**src/rtl/div_pkg.sv**
```systemverilog
// Shared widths, iteration count, FSM encoding and result payload for the
// 32/16 signed sequential divider.
package div_pkg;

   localparam int unsigned DVD_WIDTH  = 32;
   localparam int unsigned DVS_WIDTH  = 16;
   localparam int unsigned REM_WIDTH  = DVS_WIDTH + 1;
   localparam int unsigned ITER_COUNT = DVD_WIDTH;
   localparam int unsigned CNT_WIDTH  = $clog2(ITER_COUNT);

   localparam logic [DVD_WIDTH-1:0] OVF_DVD = {1'b1, {(DVD_WIDTH-1){1'b0}}};
   localparam logic [DVD_WIDTH-1:0] OVF_QUO = OVF_DVD;

   typedef enum logic [1:0] {
      ST_IDLE = 2'd0,
      ST_CALC = 2'd1,
      ST_FIX  = 2'd2,
      ST_DONE = 2'd3
   } state_t;

   typedef struct packed {
      logic [DVD_WIDTH-1:0] q;
      logic [DVS_WIDTH-1:0] r;
      logic                 dz;
      logic                 ovf;
   } div_res_t;

   // Two's-complement magnitude; the most negative value maps onto its
   // unsigned magnitude, which still fits in the same width.
   function automatic logic [DVD_WIDTH-1:0] dvd_mag(input logic [DVD_WIDTH-1:0] x);
      return x[DVD_WIDTH-1] ? DVD_WIDTH'(-x) : x;
   endfunction

   function automatic logic [DVS_WIDTH-1:0] dvs_mag(input logic [DVS_WIDTH-1:0] x);
      return x[DVS_WIDTH-1] ? DVS_WIDTH'(-x) : x;
   endfunction

endpackage

```
**src/rtl/div_step.sv**
```systemverilog
// One radix-2 restoring iteration: shift in the next dividend bit, trial
// subtract the divisor, keep the difference when it does not borrow.
module div_step
   import div_pkg::*;
(
   input  logic [REM_WIDTH-1:0] rem,
   input  logic                 dvd_bit,
   input  logic [DVS_WIDTH-1:0] dvs,
   output logic [REM_WIDTH-1:0] rem_next,
   output logic                 q_bit
);

   localparam int unsigned DIFF_W = REM_WIDTH + 1;

   logic [DIFF_W-1:0] shifted;
   logic [DIFF_W-1:0] diff;

   // The partial remainder stays below the divisor, so its top bit is zero and
   // the extra difference bit acts purely as the borrow.
   always_comb begin
      shifted  = {rem, dvd_bit};
      diff     = shifted - DIFF_W'(dvs);
      q_bit    = ~diff[DIFF_W-1];
      rem_next = q_bit ? diff[REM_WIDTH-1:0] : shifted[REM_WIDTH-1:0];
   end

endmodule

```
**src/rtl/div_32_16_seq.sv**
```systemverilog
// Signed 32/16 sequential divider: one quotient bit per cycle, fixed 34-cycle
// latency from the start edge to the done pulse, truncation toward zero.
module div_32_16_seq
   import div_pkg::*;
#(
   parameter int unsigned DVD_W = DVD_WIDTH,
   parameter int unsigned DVS_W = DVS_WIDTH
) (
   input  logic             sys_clk,
   input  logic             sys_rst_n,
   input  logic             start,
   input  logic [DVD_W-1:0] DVD_NUM,
   input  logic [DVS_W-1:0] DVS_NUM,
   output logic             busy,
   output logic             done,
   output logic [DVD_W-1:0] Q_NUM,
   output logic [DVS_W-1:0] R_NUM,
   output logic             dz,
   output logic             ovf
);

   state_t               state_q;
   state_t               state_d;
   logic                 accept;
   logic                 calc_en;
   logic                 fix_en;
   logic                 fin_en;

   logic [CNT_WIDTH-1:0] cnt_q;
   logic [DVD_W-1:0]     dvd_sh_q;
   logic [DVS_W-1:0]     dvs_mag_q;
   logic [REM_WIDTH-1:0] rem_q;
   logic [DVD_W-1:0]     quo_q;
   logic [DVS_W-1:0]     dvd_lo_q;
   logic                 neg_q_q;
   logic                 neg_r_q;
   logic                 dz_q;
   logic                 ovf_q;
   div_res_t             res_q;
   div_res_t             fix_res;

   logic [REM_WIDTH-1:0] step_rem;
   logic                 step_q;

   div_step u_step (
      .rem      (rem_q),
      .dvd_bit  (dvd_sh_q[DVD_W-1]),
      .dvs      (dvs_mag_q),
      .rem_next (step_rem),
      .q_bit    (step_q)
   );

   // State register
   always_ff @(posedge sys_clk or negedge sys_rst_n) begin
      if (!sys_rst_n) begin
         state_q <= ST_IDLE;
      end else begin
         state_q <= state_d;
      end
   end

   // Next state and per-state strobes; busy also covers the done cycle, which
   // keeps a start coinciding with done from being taken.
   always_comb begin
      state_d = state_q;
      accept  = 1'b0;
      calc_en = 1'b0;
      fix_en  = 1'b0;
      fin_en  = 1'b0;
      case (state_q)
         ST_IDLE: begin
            if (start && !busy) begin
               accept  = 1'b1;
               state_d = ST_CALC;
            end
         end
         ST_CALC: begin
            calc_en = 1'b1;
            if (cnt_q == CNT_WIDTH'(ITER_COUNT - 1)) begin
               state_d = ST_FIX;
            end
         end
         ST_FIX: begin
            fix_en  = 1'b1;
            state_d = ST_DONE;
         end
         ST_DONE: begin
            fin_en  = 1'b1;
            state_d = ST_IDLE;
         end
         default: state_d = ST_IDLE;
      endcase
   end

   // Sign and special-case resolution of the unsigned iteration result
   always_comb begin
      fix_res     = '0;
      fix_res.dz  = dz_q;
      fix_res.ovf = ovf_q;
      if (dz_q) begin
         fix_res.r = dvd_lo_q;
      end else if (ovf_q) begin
         fix_res.q = OVF_QUO;
      end else begin
         fix_res.q = neg_q_q ? DVD_W'(-quo_q) : quo_q;
         fix_res.r = neg_r_q ? DVS_W'(-rem_q[DVS_W-1:0]) : rem_q[DVS_W-1:0];
      end
   end

   // Operand capture and iteration datapath
   always_ff @(posedge sys_clk or negedge sys_rst_n) begin
      if (!sys_rst_n) begin
         cnt_q     <= '0;
         dvd_sh_q  <= '0;
         dvs_mag_q <= '0;
         rem_q     <= '0;
         quo_q     <= '0;
         dvd_lo_q  <= '0;
         neg_q_q   <= 1'b0;
         neg_r_q   <= 1'b0;
         dz_q      <= 1'b0;
         ovf_q     <= 1'b0;
         res_q     <= '0;
      end else begin
         if (accept) begin
            cnt_q     <= '0;
            dvd_sh_q  <= dvd_mag(DVD_NUM);
            dvs_mag_q <= dvs_mag(DVS_NUM);
            rem_q     <= '0;
            quo_q     <= '0;
            dvd_lo_q  <= DVD_NUM[DVS_W-1:0];
            neg_q_q   <= DVD_NUM[DVD_W-1] ^ DVS_NUM[DVS_W-1];
            neg_r_q   <= DVD_NUM[DVD_W-1];
            dz_q      <= (DVS_NUM == '0);
            ovf_q     <= (DVD_NUM == OVF_DVD) && (DVS_NUM == '1);
         end
         if (calc_en) begin
            cnt_q    <= cnt_q + CNT_WIDTH'(1);
            dvd_sh_q <= {dvd_sh_q[DVD_W-2:0], 1'b0};
            rem_q    <= step_rem;
            quo_q    <= {quo_q[DVD_W-2:0], step_q};
         end
         if (fix_en) begin
            res_q <= fix_res;
         end
      end
   end

   // Output registers: results and flags move only together with done
   always_ff @(posedge sys_clk or negedge sys_rst_n) begin
      if (!sys_rst_n) begin
         busy  <= 1'b0;
         done  <= 1'b0;
         Q_NUM <= '0;
         R_NUM <= '0;
         dz    <= 1'b0;
         ovf   <= 1'b0;
      end else begin
         done <= fin_en;
         if (accept) begin
            busy <= 1'b1;
         end else if (done) begin
            busy <= 1'b0;
         end
         if (fin_en) begin
            Q_NUM <= res_q.q;
            R_NUM <= res_q.r;
            dz    <= res_q.dz;
            ovf   <= res_q.ovf;
         end
      end
   end

endmodule
```
**config.mk**
```make
export PLATFORM = ihp-sg13g2
export DESIGN_NAME = div_32_16_seq
export DESIGN_NICKNAME = d
export VERILOG_FILES = /design/src/rtl/div_pkg.sv /design/src/rtl/div_step.sv /design/src/rtl/div_32_16_seq.sv
export SDC_FILE = /design/constraint.sdc
export NUM_CORES = 1
export LEC_CHECK = 0
export ABC_AREA = 1
export BUFFER_PORTS_ARGS = -buffer_cell sg13g2_buf_4
export CAP_MARGIN = 20
export CORE_MARGIN = 20
export CORE_UTILIZATION = 54
export CTS_BUF_LIST = sg13g2_buf_4 sg13g2_buf_8 sg13g2_buf_16
export DETAILED_ROUTE_END_ITERATION = 16
export PLACE_DENSITY = 0.79
export SLEW_MARGIN = 20
export SYNTH_ARGS = -nofsm -noshare
export SYNTH_HDL_FRONTEND = slang
export SYNTH_SLANG_ARGS = --single-unit
```
**constraint.sdc**
```tcl
create_clock -name sys_clk -period 2.4 [get_ports sys_clk]
set_clock_uncertainty 0.05 [all_clocks]
set_input_delay 0.12 -clock sys_clk [delete_from_list [all_inputs] [get_ports sys_clk]]
set_output_delay 0.12 -clock sys_clk [all_outputs]
set_load 0.03 [all_outputs]
```
==> key figures, run 1 <==
Outcome
  – Status: complete, but fails checks
  – Failing checks: negative setup slack

Layout
  – Finished Cell Area: roughly 0.026 mm^2
  – Syn-to-layout area delta: 26.2%
  – Non-filler instance count after layout: roughly 1700
  – Layout Utilization: 69.2%
  – Footprint of the multi-input gates: ~0.0084 mm^2
  – ANT cells: 0
  – FILL cells: about 1700
  – Storage element area: 0.0111 mm^2
  – Final nets: around 1700
  – Share of layout cells above drive strength 1: 14.1%

Pwr
  – NetSw: between 4 and 5 mW
  – Clock share of power: between 20 and 25%
  – Net Sw Frac: between 20 and 30%
  – Seq pwr share: between 40% and 50%
  – Cell-internal power: approximately 12 mW
  – Final Power: 16.6 mW
  – Cell area power density: roughly 640 mW/mm^2
  – Combinational Power Share: 31.8%
  – VDD IR-drop max: approximately 19000 uV
  – Lkg Pwr: around 940 nW

Clock tree
  – Clock slew at reported path FFs: about 30 ps
  – Cts bufs inserted: 38
  – Clock tree buffer depth: 3
  – CTS tree: built
  – Htree depth: 3
  – CTS root buffer: buf_8
  – Clk sinks: approximately 230
  – Worst-Skew Late Latency: approximately 300 ps

Global routing
  – Initial antenna violation count: 0
  – Global route hottest layer: Metal2
  – GR Metal4 Demand/Resource: less than 1%
  – Vias in the first global route: 9871
  – First-pass GRT wire length: ~64000 um
  – Total congestion overflow: 0
  – Largest net degree at the start of global routing: 9
  – Global Route Usage Sum: a little under a tenth
  – GR Layer Usage Metal2: about a quarter
  – Metal3 Usage GRT: between 10% and 20%

Setup path
  – Crit Path Class: flop to flop
  – Beginning of the critical path: dvs_mag_q[0]
  – Crit-path max FO: 3
  – Worst path required time: 2530 ps
  – Type of origin of the critical path: flop
  – Worst reg2reg path endpoint: rem_q[16]
  – Arr. time, crit path: around 2700 ps
  – CP Capture Point: rem_q[16]
  – Reg-to-Reg Start: dvs_mag_q[0]
  – CP Capture Type: flop
  – Worst reg-to-reg setup slack: -140 ps
  – Register-to-Register Path Depth: 27

Floorplan
  – Initial Util: 54.8%
  – Die Width: approximately 240 um
  – Die area: about 0.055 mm^2
  – Die height: ~240 um
  – # IOs: 103
  – # rows: just over 50
  – Core area: about 0.038 mm^2
  – Tapcells: 0

Timing
  – Final setup viols: 21
  – Pins Over Slew Limit: 0
  – F_max: slightly below 400 MHz
  – Worst-Margin Slew: between 400 and 500 ps
  – Tmin final: ~2500 ps
  – Worst hold margin: approximately 16 ps
  – Final period util: 106%
  – Worst Slack Setup Final: -139 ps
  – RSZ-0062 raised after global routing: yes
  – Final hold vios: 0
  – Slew headroom: between 80% and 90%
  – Max-fanout violation count: 0

Synth
  – Syn Std Cell Area: 0.0206 mm^2
  – Yosys top cell area share: 53.6%
  – Syn Inst Count: between 1000 and 1500
  – Sequential-to-total area share from yosys stat: 53.6%
  – Syn nets: 1364
  – Largest area contributor in the netlist: dfrbpq_1
  – Yosys warns: 1
  – Top cells by area, synth: dfrbpq_1 (54%), o21ai_1 (8.4%), nand2_1 (7.1%)
  – Cell variety after synth: 29
  – Syn Area/Cell: around 16 um^2
  – Seq cells post-synth: about 230

Drt
  – Routed wl Metal3: 16200 um
  – Wire length on Metal2: around 22000 um
  – Antenna-violating nets left: 0
  – Iteration-0 DRC Markers: 526
  – Vias: 10200
  – First-pass detailed-route iteration total: 6
  – WL final: between 40000 and 50000 um
  – Routed wl Metal4: approximately 2500 um
  – Wirelength per Cell: approximately 25 um
  – Vias per cell: just over 6
  – # DRC: 0

Placed design
  – Placed cell area: between 0.02 and 0.025 mm^2
  – HPWL Detailed: between 20000 and 30000 um
  – PortBufs: just over 100
  – Placed Cells incl. Taps: 1497
  – Placer Congestion: between 0.5 and 0.6

Min path
  – Hold Crit Class: input pin to flop

Flow run
  – Max_cap viols: 0
-- final cells by class --
cell class	instances	share of cell area [%]
sequential	226	42.5
multi-input combinational	875	32.4
timing repair buffer	394	15.8
clock buffer	42	6.56
inverter	129	2.74
-- Yosys cell counts --
master    count
a21o_1        2
a21oi_1      99
a22oi_1      56
and2_1        3
and3_1        9
buf_1        80
buf_2         1
buf_4         1
buf_8         1
dfrbpq_1    226
inv_1       128
inv_2         1
mux2_1       21
nand2_1     201
nand2_2       8
nand2b_1     36
nand3_1      63
nand3b_1     23
nand4_1       5
nor2_1       76
nor2_2       13
nor2b_1       1
nor3_1        4
nor3_2        1
nor4_1        3
nor4_2        1
o21ai_1     191
xnor2_1      47
xor2_1       12
-- layout by cell type (no fill, tap or decap), types with 3 or more instances in the layout --
cell           synthesis  layout
buf_1                 80     243
dfrbpq_1             226     221
o21ai_1              191     191
nand2_1              201     185
inv_1                128     124
buf_4                  1     102
a21oi_1               99      81
nor2_1                76      70
nand3_1               63      63
a22oi_1               56      56
xnor2_1               47      47
buf_16                 0      37
nand2b_1              36      35
dlygate4sd3_1          0      34
nand2_2                8      24
nand3b_1              23      23
mux2_1                21      21
nor2_2                13      19
a21oi_2                0      18
xor2_1                12      12
buf_8                  1      12
and3_1                 9       9
buf_2                  1       8
nand4_1                5       5
dfrbpq_2               0       5
inv_2                  1       4
nor4_1                 3       3
nor3_1                 4       3
-- worst min-delay path by stage --
stage / slack [ps] / depth (start not counted) / end / start
6_report: 20 / 3 / dvs_mag_q[12] / DVS_NUM[12]
5_1_grt: 5 / 3 / dvs_mag_q[12] / DVS_NUM[12]
4_1_cts: 0.3 / 3 / dvd_sh_q[22] / DVD_NUM[22]
3_5_place_dp: 230 / 1 / busy / done
3_3_place_gp: 210 / 1 / busy / done
2_1_floorplan: 170 / 0 / Q_NUM[0] / sys_rst_n
-- through the flow --
stage | setup slack [ps] | setup TNS [ps]
after floorplan | 33.1 | 0
after global placement | -49.8 | -65.3
after detailed placement | -176 | -980
after CTS | 1.30 | 0
after global routing | -317 | -6970
final | -139 | -1790
-- logic make-up after synthesis --
logic type | count (synthesis) | share of synthesized area, %
compound gates | 348 | 15.8
xor+xnor | 59 | 4.15
buf+inv | 212 | 6.45
flops | 226 | 53.6
mux | 21 | 1.85
simple gates | 447 | 18.1
-- power groups by stage --
stage,sequential (mW),clock [mW],combinational (mW)
final,7.94,3.38,5.28
after CTS,7.93,3.40,4.67
after detailed placement,7.95,0,4.12
after floorplan,7.97,0,2.67
after global placement,7.92,0,3.99
after global routing,8.07,3.53,5.78
-- worst max-delay path: stages (launching register included) --
cell      delay (ps)
dfrbpq_2         190
inv_4             30
nor2_2            40
o21ai_1          160
nand2_1          110
nand2_2           50
nand2_2           50
nand3_1           50
nand3_1          130
nand2_2           70
nand3_1          120
nand2_2           70
nand3_1          120
nand2_2           60
nand3_1          140
nand2_2           80
nand3_1          110
nand2_1           70
nand3_1          130
nand3_1          100
buf_1             80
buf_1             60
buf_1             70
buf_1             70
buf_1             80
nand2_2           40
nand2_1           40
nand2_1           50
-- sequential cells by signal (all words and copies together) (netlist names) --
name,count
ovf_q,1
state_q,2
neg_q_q,1
ovf,1
R_NUM,16
quo_q,32
dz,1
dvd_sh_q,32
done,1
dvd_lo_q,16
cnt_q,5
dz_q,1
rem_q,17
neg_r_q,1
res_q,50
dvs_mag_q,16
busy,1
Q_NUM,32
-- layer usage --
layer | share of wire, % | up-vias
Metal1 | - | 5266
Metal2 | 54 | 4543
Metal3 | 39 | 393
Metal4 | 6.0 | 4
Metal5 | 0.088 | -
-- repair_timing --
item / CTS / global route
endpoints found under the setup margin: 17 / 38
endpoints found under the hold margin: 38 / 1
resized for setup: 7 / 62
setup buffers: 79 / 43
pin swaps: 7 / 29
hold buffers: 33 / 1
(Power assumes the default switching activity.)
==> run 2, diff against run 1 <==
CORE_UTILIZATION = 53   (was 54)
PLACE_DENSITY = 0.77   (was 0.79)
==> run 2 against run 1 <==
  * The run still ends with negative setup slack unresolved
  * Count of clock-buffer cells in the layout stayed put
  * Non-clock buffer count is 26 lower
  * Register-to-register slack better by 60 ps
  * Critical endpoint is now res_q[46]
  * Largest cell class unchanged
==> key figures, run 2 (same netlist as run 1, synthesis figures left out) <==
Outcome
  – Status: complete, but fails checks
  – Failing checks: negative setup slack

Timing
  – RSZ-0062 raised after global routing: yes
  – Max-fanout violation count: 0 (unchanged)
  – Slew headroom: 84.4% (+2.5 points)
  – Final setup viols: 9 (-57%)
  – Tmin final: 2480 ps (-63.2 ps)
  – Worst Slack Setup Final: -75.4 ps (+63.2 ps)
  – F_max: 404 MHz (+2.6%)
  – Final hold vios: 0 (unchanged)
  – Worst-Margin Slew: 392 ps (-62.4 ps)
  – Pins Over Slew Limit: 0 (unchanged)
  – Final period util: 103% (-2.6 points)

Global routing
  – Initial antenna violation count: 0 (unchanged)
  – Largest net degree at the start of global routing: 9 (unchanged)
  – First-pass GRT wire length: 62700 um (-1.4%)
  – Total congestion overflow: 0 (unchanged)
  – Global Route Usage Sum: 9.29% (-0.28 points)
  – Vias in the first global route: 9660 (-2.1%)

Setup path
  – Register-to-Register Path Depth: 26 (-3.7%)
  – Worst reg2reg path endpoint: res_q[46]
  – Crit-path max FO: 5 (+2)
  – Crit Path Class: flop to flop
  – Type of origin of the critical path: flop
  – Reg-to-Reg Start: quo_q[0]
  – Worst reg-to-reg setup slack: -80 ps (+60 ps)
  – Cell mode on critical path: nor2_2
  – Worst path max stage delay: 190 ps (about the same)
  – Worst path required time: 2510 ps (-20 ps)
  – Crit path max-delay family: simple AND/OR/NAND/NOR gates
  – CP Capture Type: flop
  – Critical Path Slowest Stage Cell: dfrbpq_2
  – Arr. time, crit path: 2580 ps (-90 ps)
  – Buffers & Inverters on Critical Path: 2 (-4)

Drt
  – Vias: 10000 (-2.0%)
  – Vias per cell: 6.10 (-0.41%)
  – # DRC: 0 (unchanged)
  – Iteration-0 DRC Markers: 568 (+8.0%)
  – First-pass detailed-route iteration total: 5 (-1)
  – Wirelength per Cell: 24.5 um (-0.72%)
  – Antenna-violating nets left: 0 (unchanged)
  – WL final: 40200 um (-2.3%)

Clock tree
  – Htree depth: 3 (unchanged)
  – Clk sinks: 226 (unchanged)
  – CTS tree: built
  – CTS root buffer: buf_8
  – Clock tree buffer depth: 3 (unchanged)
  – Worst-Skew Late Latency: 290 ps (about the same)
  – Cts bufs inserted: 38 (unchanged)
  – Clock slew at reported path FFs: 20 ps (about the same)

Floorplan
  – Die Width: 237 um (+0.78%)
  – Tapcells: 0 (unchanged)
  – Die height: 237 um (+0.78%)
  – Die area: 0.0563 mm^2 (+1.6%)
  – Initial Util: 54.4% (-0.40 points)
  – # IOs: 103 (unchanged)
  – # rows: 51 (unchanged)
  – Core area: 0.0379 mm^2 (+0.74%)

Layout
  – FILL cells: 1722 (+3.8%)
  – Final nets: 1689 (-1.5%)
  – Share of layout cells above drive strength 1: 14.0% (-0.14 points)
  – Storage element area: 0.0111 mm^2 (about the same)
  – Largest register FFs: 50 (unchanged)
  – Most frequent cells in the layout: buf_1 (223), dfrbpq_1 (220), o21ai_1 (191)
  – Reg with most FFs: res_q
  – Syn-to-layout area delta: 25.3%
  – Leading cell type in the layout, fill and taps excluded: buf_1
  – ANT cells: 0 (unchanged)
  – Non-filler instance count after layout: 1640 (-1.6%)
  – Footprint of the multi-input gates: 0.00843 mm^2 (about the same)

Min path
  – Hold path depth: 3 (unchanged)
  – Hold worst-path end: dvd_sh_q[17]
  – Hold_sp: DVD_NUM[17]
  – Hold Crit Class: input pin to flop

Placed design
  – Placer Congestion: 0.537 (+0.47%)
  – HPWL Detailed: 29500 um (+2.2%)
  – PortBufs: 102 (unchanged)
  – Placed Cells incl. Taps: 1508 (+0.73%)
  – Pre-CTS WS: -131 ps (+45.5 ps)

Pwr
  – Lkg Pwr: 957 nW (+2.0%)
  – Clock share of power: 20.8% (+0.4 points)
  – Cell area power density: 625 mW/mm^2 (-2.0%)
  – NetSw: 4.38 mW (-5.2%)
  – Seq pwr share: 49.1% (+1.3 points)
  – Cell-internal power: 11.8 mW (-1.7%)
  – Combinational Power Share: 30.0% (-1.8 points)
  – Net Sw Frac: 27.1% (-0.73 points)
  – VDD IR-drop max: 18200 uV (-3.3%)
  – Final Power: 16.2 mW (-2.7%)

Flow run
  – Max_cap viols: 0 (unchanged)
## run 2: power by group through the flow
stage | clock, mW | combinational [mW] | sequential (mW)
after floorplan | 0 | 2.67 | 7.97
after global placement | 0 | 4.05 | 7.92
after detailed placement | 0 | 4.16 | 7.96
after CTS | 3.39 | 4.28 | 7.92
after global routing | 3.53 | 5.32 | 8.07
final | 3.37 | 4.86 | 7.94
## run 2: area by class of cell
type / instances / area share, %
multi-input combinational: 875 / 32.6
clock buffer: 42 / 6.60
timing repair buffer: 368 / 15.2
sequential: 226 / 42.8
inverter: 129 / 2.77
## run 2: worst register-to-register path: stages (launching register included)
cell and delay (ps):
dfrbpq_2 190, nor2_2 70, nand3_1 110, nor2_2 80
nand2_2 60, nor2_2 60, nand3_1 100, buf_1 100
nor2_2 70, nand2_2 80, nor2_2 70, nand2_2 70
nor2_2 90, inv_2 50, nor2_2 80, nand2_2 60
nor2_2 70, nand3_1 140, nor2_2 90, nand3_1 120
nor2_2 110, nand2_2 80, nand2_2 70, nand3_1 100
a21oi_1 90, o21ai_1 60, o21ai_1 40
## run 2: repair_timing
item	CTS	global route
endpoints found under the setup margin	4	41
setup buffers	39	29
endpoints found under the hold margin	41	0
gates resized for setup	1	69
hold buffers	34	0
cloned	0	0
pin swaps	8	45
## run 2: metal layers
layer | vias up | track usage, % | wire length, um | part of all wire, %
Metal2 | 4500 | 24.1 | 21900 | 55
Metal4 | 0 | 0.171 | 1850 | 4.6
Metal1 | 5210 | - | - | -
Metal3 | 296 | 14.0 | 16400 | 41
Metal5 | - | 0 | 0 | 0
## run 2: worst max path at each step
stage | startpoint | endpoint | cells past startpoint
after global placement | DVD_NUM[3] | dvd_sh_q[30] | 27
after detailed placement | DVD_NUM[3] | dvd_sh_q[30] | 27
final | quo_q[0] | res_q[46] | 26
after floorplan | quo_q[0] | res_q[46] | 25
after CTS | quo_q[1] | res_q[27] | 32
after global routing | quo_q[0] | res_q[46] | 26
## run 2: through the flow
step / utilization, % / instance area [um^2] / setup TNS [ps] / hold WS, ps
after floorplan: - / 20600 / 0 / 167
after global placement: 60.1 / 22800 / -21.4 / 211
after detailed placement: 60.1 / 22800 / -556 / 227
after CTS: 66.9 / 25400 / 0 / 1.88
after global routing: 68.2 / 25900 / -4990 / 3.02
final: 68.2 / 25900 / -407 / 24.1
==> run 3, diff against run 2 <==
PLACE_DENSITY = 0.88   (was 0.77)
==> run 3 against run 2 <==
  * The run still ends with negative setup slack unresolved
  * Routed wire length is 8.7% higher
  * Final area barely moved
  * First-iteration DRC count increased by 43%
  * Critical path depth rose by 2
  * Via count increased by 5.3%
  * Count of clock-buffer cells in the layout did not move
  * Combinational power up 2%
  * Highest routed layer is now Metal5
==> key figures, run 3 (same netlist as run 1, synthesis figures left out) <==
Flow run
  – Max_cap viols: 0 (unchanged)

Drt
  – # DRC: 0 (unchanged)
  – First-pass detailed-route iteration total: 5 (unchanged)
  – Antenna-violating nets left: 0 (unchanged)
  – Iteration-0 DRC Markers: 815 (+43%)
  – Vias: 10500 (+5.3%)
  – Wirelength per Cell: 26.7 um (+9.0%)
  – WL final: 43700 um (+8.7%)
  – Vias per cell: 6.45 (+5.7%)

Floorplan
  – Tapcells: 0 (unchanged)
  – Die height: 237 um (unchanged)
  – Die Width: 237 um (unchanged)
  – Core area: 0.0379 mm^2 (unchanged)
  – # rows: 51 (unchanged)
  – # IOs: 103 (unchanged)
  – Die area: 0.0563 mm^2 (unchanged)
  – Initial Util: 54.4% (unchanged)

Timing
  – Setup TNS: -790 ps (-384 ps)
  – Tmin final: 2510 ps (+31.8 ps)
  – Slew headroom: 85.4% (+1.0 points)
  – Final hold vios: 0 (unchanged)
  – Pins Over Slew Limit: 0 (unchanged)
  – Worst Slack Setup Final: -107 ps (-31.8 ps)
  – Final period util: 104% (+1.3 points)
  – Max-fanout violation count: 0 (unchanged)
  – Final setup viols: 24 (+15)
  – RSZ-0062 raised after global routing: yes
  – F_max: 399 MHz (-1.3%)
  – Worst-Margin Slew: 366 ps (-26.0 ps)

Pwr
  – VDD IR-drop max: 10800 uV (-41%)
  – Cell area power density: 630 mW/mm^2 (+0.80%)
  – Lkg Pwr: 981 nW (+2.4%)

Layout
  – Reg with most FFs: res_q
  – Leading cell type in the layout, fill and taps excluded: dfrbpq_1
  – Most frequent cells in the layout: dfrbpq_1 (222), buf_1 (214), o21ai_1 (191)
  – Storage element area: 0.0111 mm^2 (about the same)
  – Non-filler instance count after layout: 1635 (-0.30%)
  – Footprint of the multi-input gates: 0.00847 mm^2 (+0.39%)
  – Syn-to-layout area delta: 25.5% (about the same)
  – ANT cells: 0 (unchanged)
  – Largest register FFs: 50 (unchanged)
  – FILL cells: 1599 (-7.1%)
  – Share of layout cells above drive strength 1: 14.9% (+0.96 points)
  – Final nets: 1684 (-0.30%)
  – Layout Utilization: 68.3% (about the same)

Setup path
  – Critical Path Slowest Stage Cell: dfrbpq_2
  – Worst path max stage delay: 180 ps (about the same)
  – Type of origin of the critical path: flop
  – CP Capture Type: flop
  – Worst path required time: 2510 ps (about the same)
  – Crit Path Class: flop to flop
  – Crit-path max FO: 3 (-2)
  – Arr. time, crit path: 2620 ps (+40 ps)

Clock tree
  – Worst-Skew Late Latency: 290 ps (about the same)
  – Clock slew at reported path FFs: 30 ps (about the same)
  – CTS tree: built
  – CTS root buffer: buf_8
  – Clk sinks: 226 (unchanged)
  – Htree depth: 3 (unchanged)
  – Clock tree buffer depth: 3 (unchanged)
  – Cts bufs inserted: 38 (unchanged)

Outcome
  – Failing checks: negative setup slack
  – Status: complete, but fails checks

Global routing
  – Initial antenna violation count: 0 (unchanged)
  – GR Metal4 Demand/Resource: 0.436% (+0.26 points)
  – Largest net degree at the start of global routing: 9 (unchanged)
  – GR Layer Usage Metal2: 25.2% (+1.1 points)
  – Vias in the first global route: 9680 (+0.21%)
  – Total congestion overflow: 0 (unchanged)
  – Metal3 Usage GRT: 13.9% (-0.092 points)
  – First-pass GRT wire length: 64500 um (+2.7%)
  – Global route hottest layer: Metal2
  – Global Route Usage Sum: 9.57% (+0.28 points)

Placed design
  – Pre-CTS WS: -257 ps (-126 ps)
  – HPWL Detailed: 30200 um (+2.5%)
  – Placed Cells incl. Taps: 1498 (-0.66%)
  – Placer Congestion: 0.539 (+0.32%)
  – PortBufs: 102 (unchanged)

Min path
  – Hold Crit Class: input pin to flop
-- run 3: report_power, final --
group | switching [mW] | total, mW | internal, mW
Combinational | 2.72 | 4.95 | 2.22
Clock | 1.11 | 3.38 | 2.27
Sequential | 0.740 | 7.99 | 7.25
Total | 4.57 | 16.3 | 11.7
-- run 3: repair_timing --
item                                   in CTS  in global routing
pin swaps                                   5                 37
gates resized for setup                     5                 81
endpoints found under the hold margin      36                  1
setup buffers                              29                 41
setup endpoints to repair                  24                 40
hold buffers                               33                  1
-- run 3: final cells by class --
| type | instances | share of cell area (%) |
|---|---|---|
| Clock buffer | 42 | 6.60 |
| Inverter | 129 | 2.82 |
| Multi-Input combinational cell | 875 | 32.7 |
| Sequential cell | 226 | 42.8 |
| Timing Repair Buffer | 363 | 15.1 |
-- run 3: worst paths after layout --
check                            from  cells after the start      endpoint  slack (ps)
max                          quo_q[1]                     28     res_q[37]        -110
min                        DVS_NUM[1]                      3  dvs_mag_q[1]          20
max reg2reg                  quo_q[1]                     28     res_q[37]        -110
min reg2reg                      done                      1          busy         230
max in group asynchronous   sys_rst_n                      6  dvs_mag_q[4]        1040
min in group asynchronous   sys_rst_n                      2  dvd_sh_q[24]         360
-- run 3: per-layer routing --
layer / wire length (um) / part of all wire [%]
Metal2: 23600 / 54
Metal3: 17100 / 39
Metal4: 2870 / 6.6
Metal5: 74 / 0.17
-- run 3: metrics by stage --
step	instance area, um^2	power [mW]	hold WS, ps
final	25900	16.3	16.7
after global routing	25900	17.0	5.92
after CTS	25200	15.6	3.63
after detailed placement	22700	12.1	218
after global placement	22700	11.9	213
after floorplan	20600	10.6	167
-- run 3: critical path, delay by kind of cell, from the launching register on --
kind,cells,cell delay (ps)
flops,1,180
simple gates,16,1320
compound gates,2,100
buf+inv,10,720
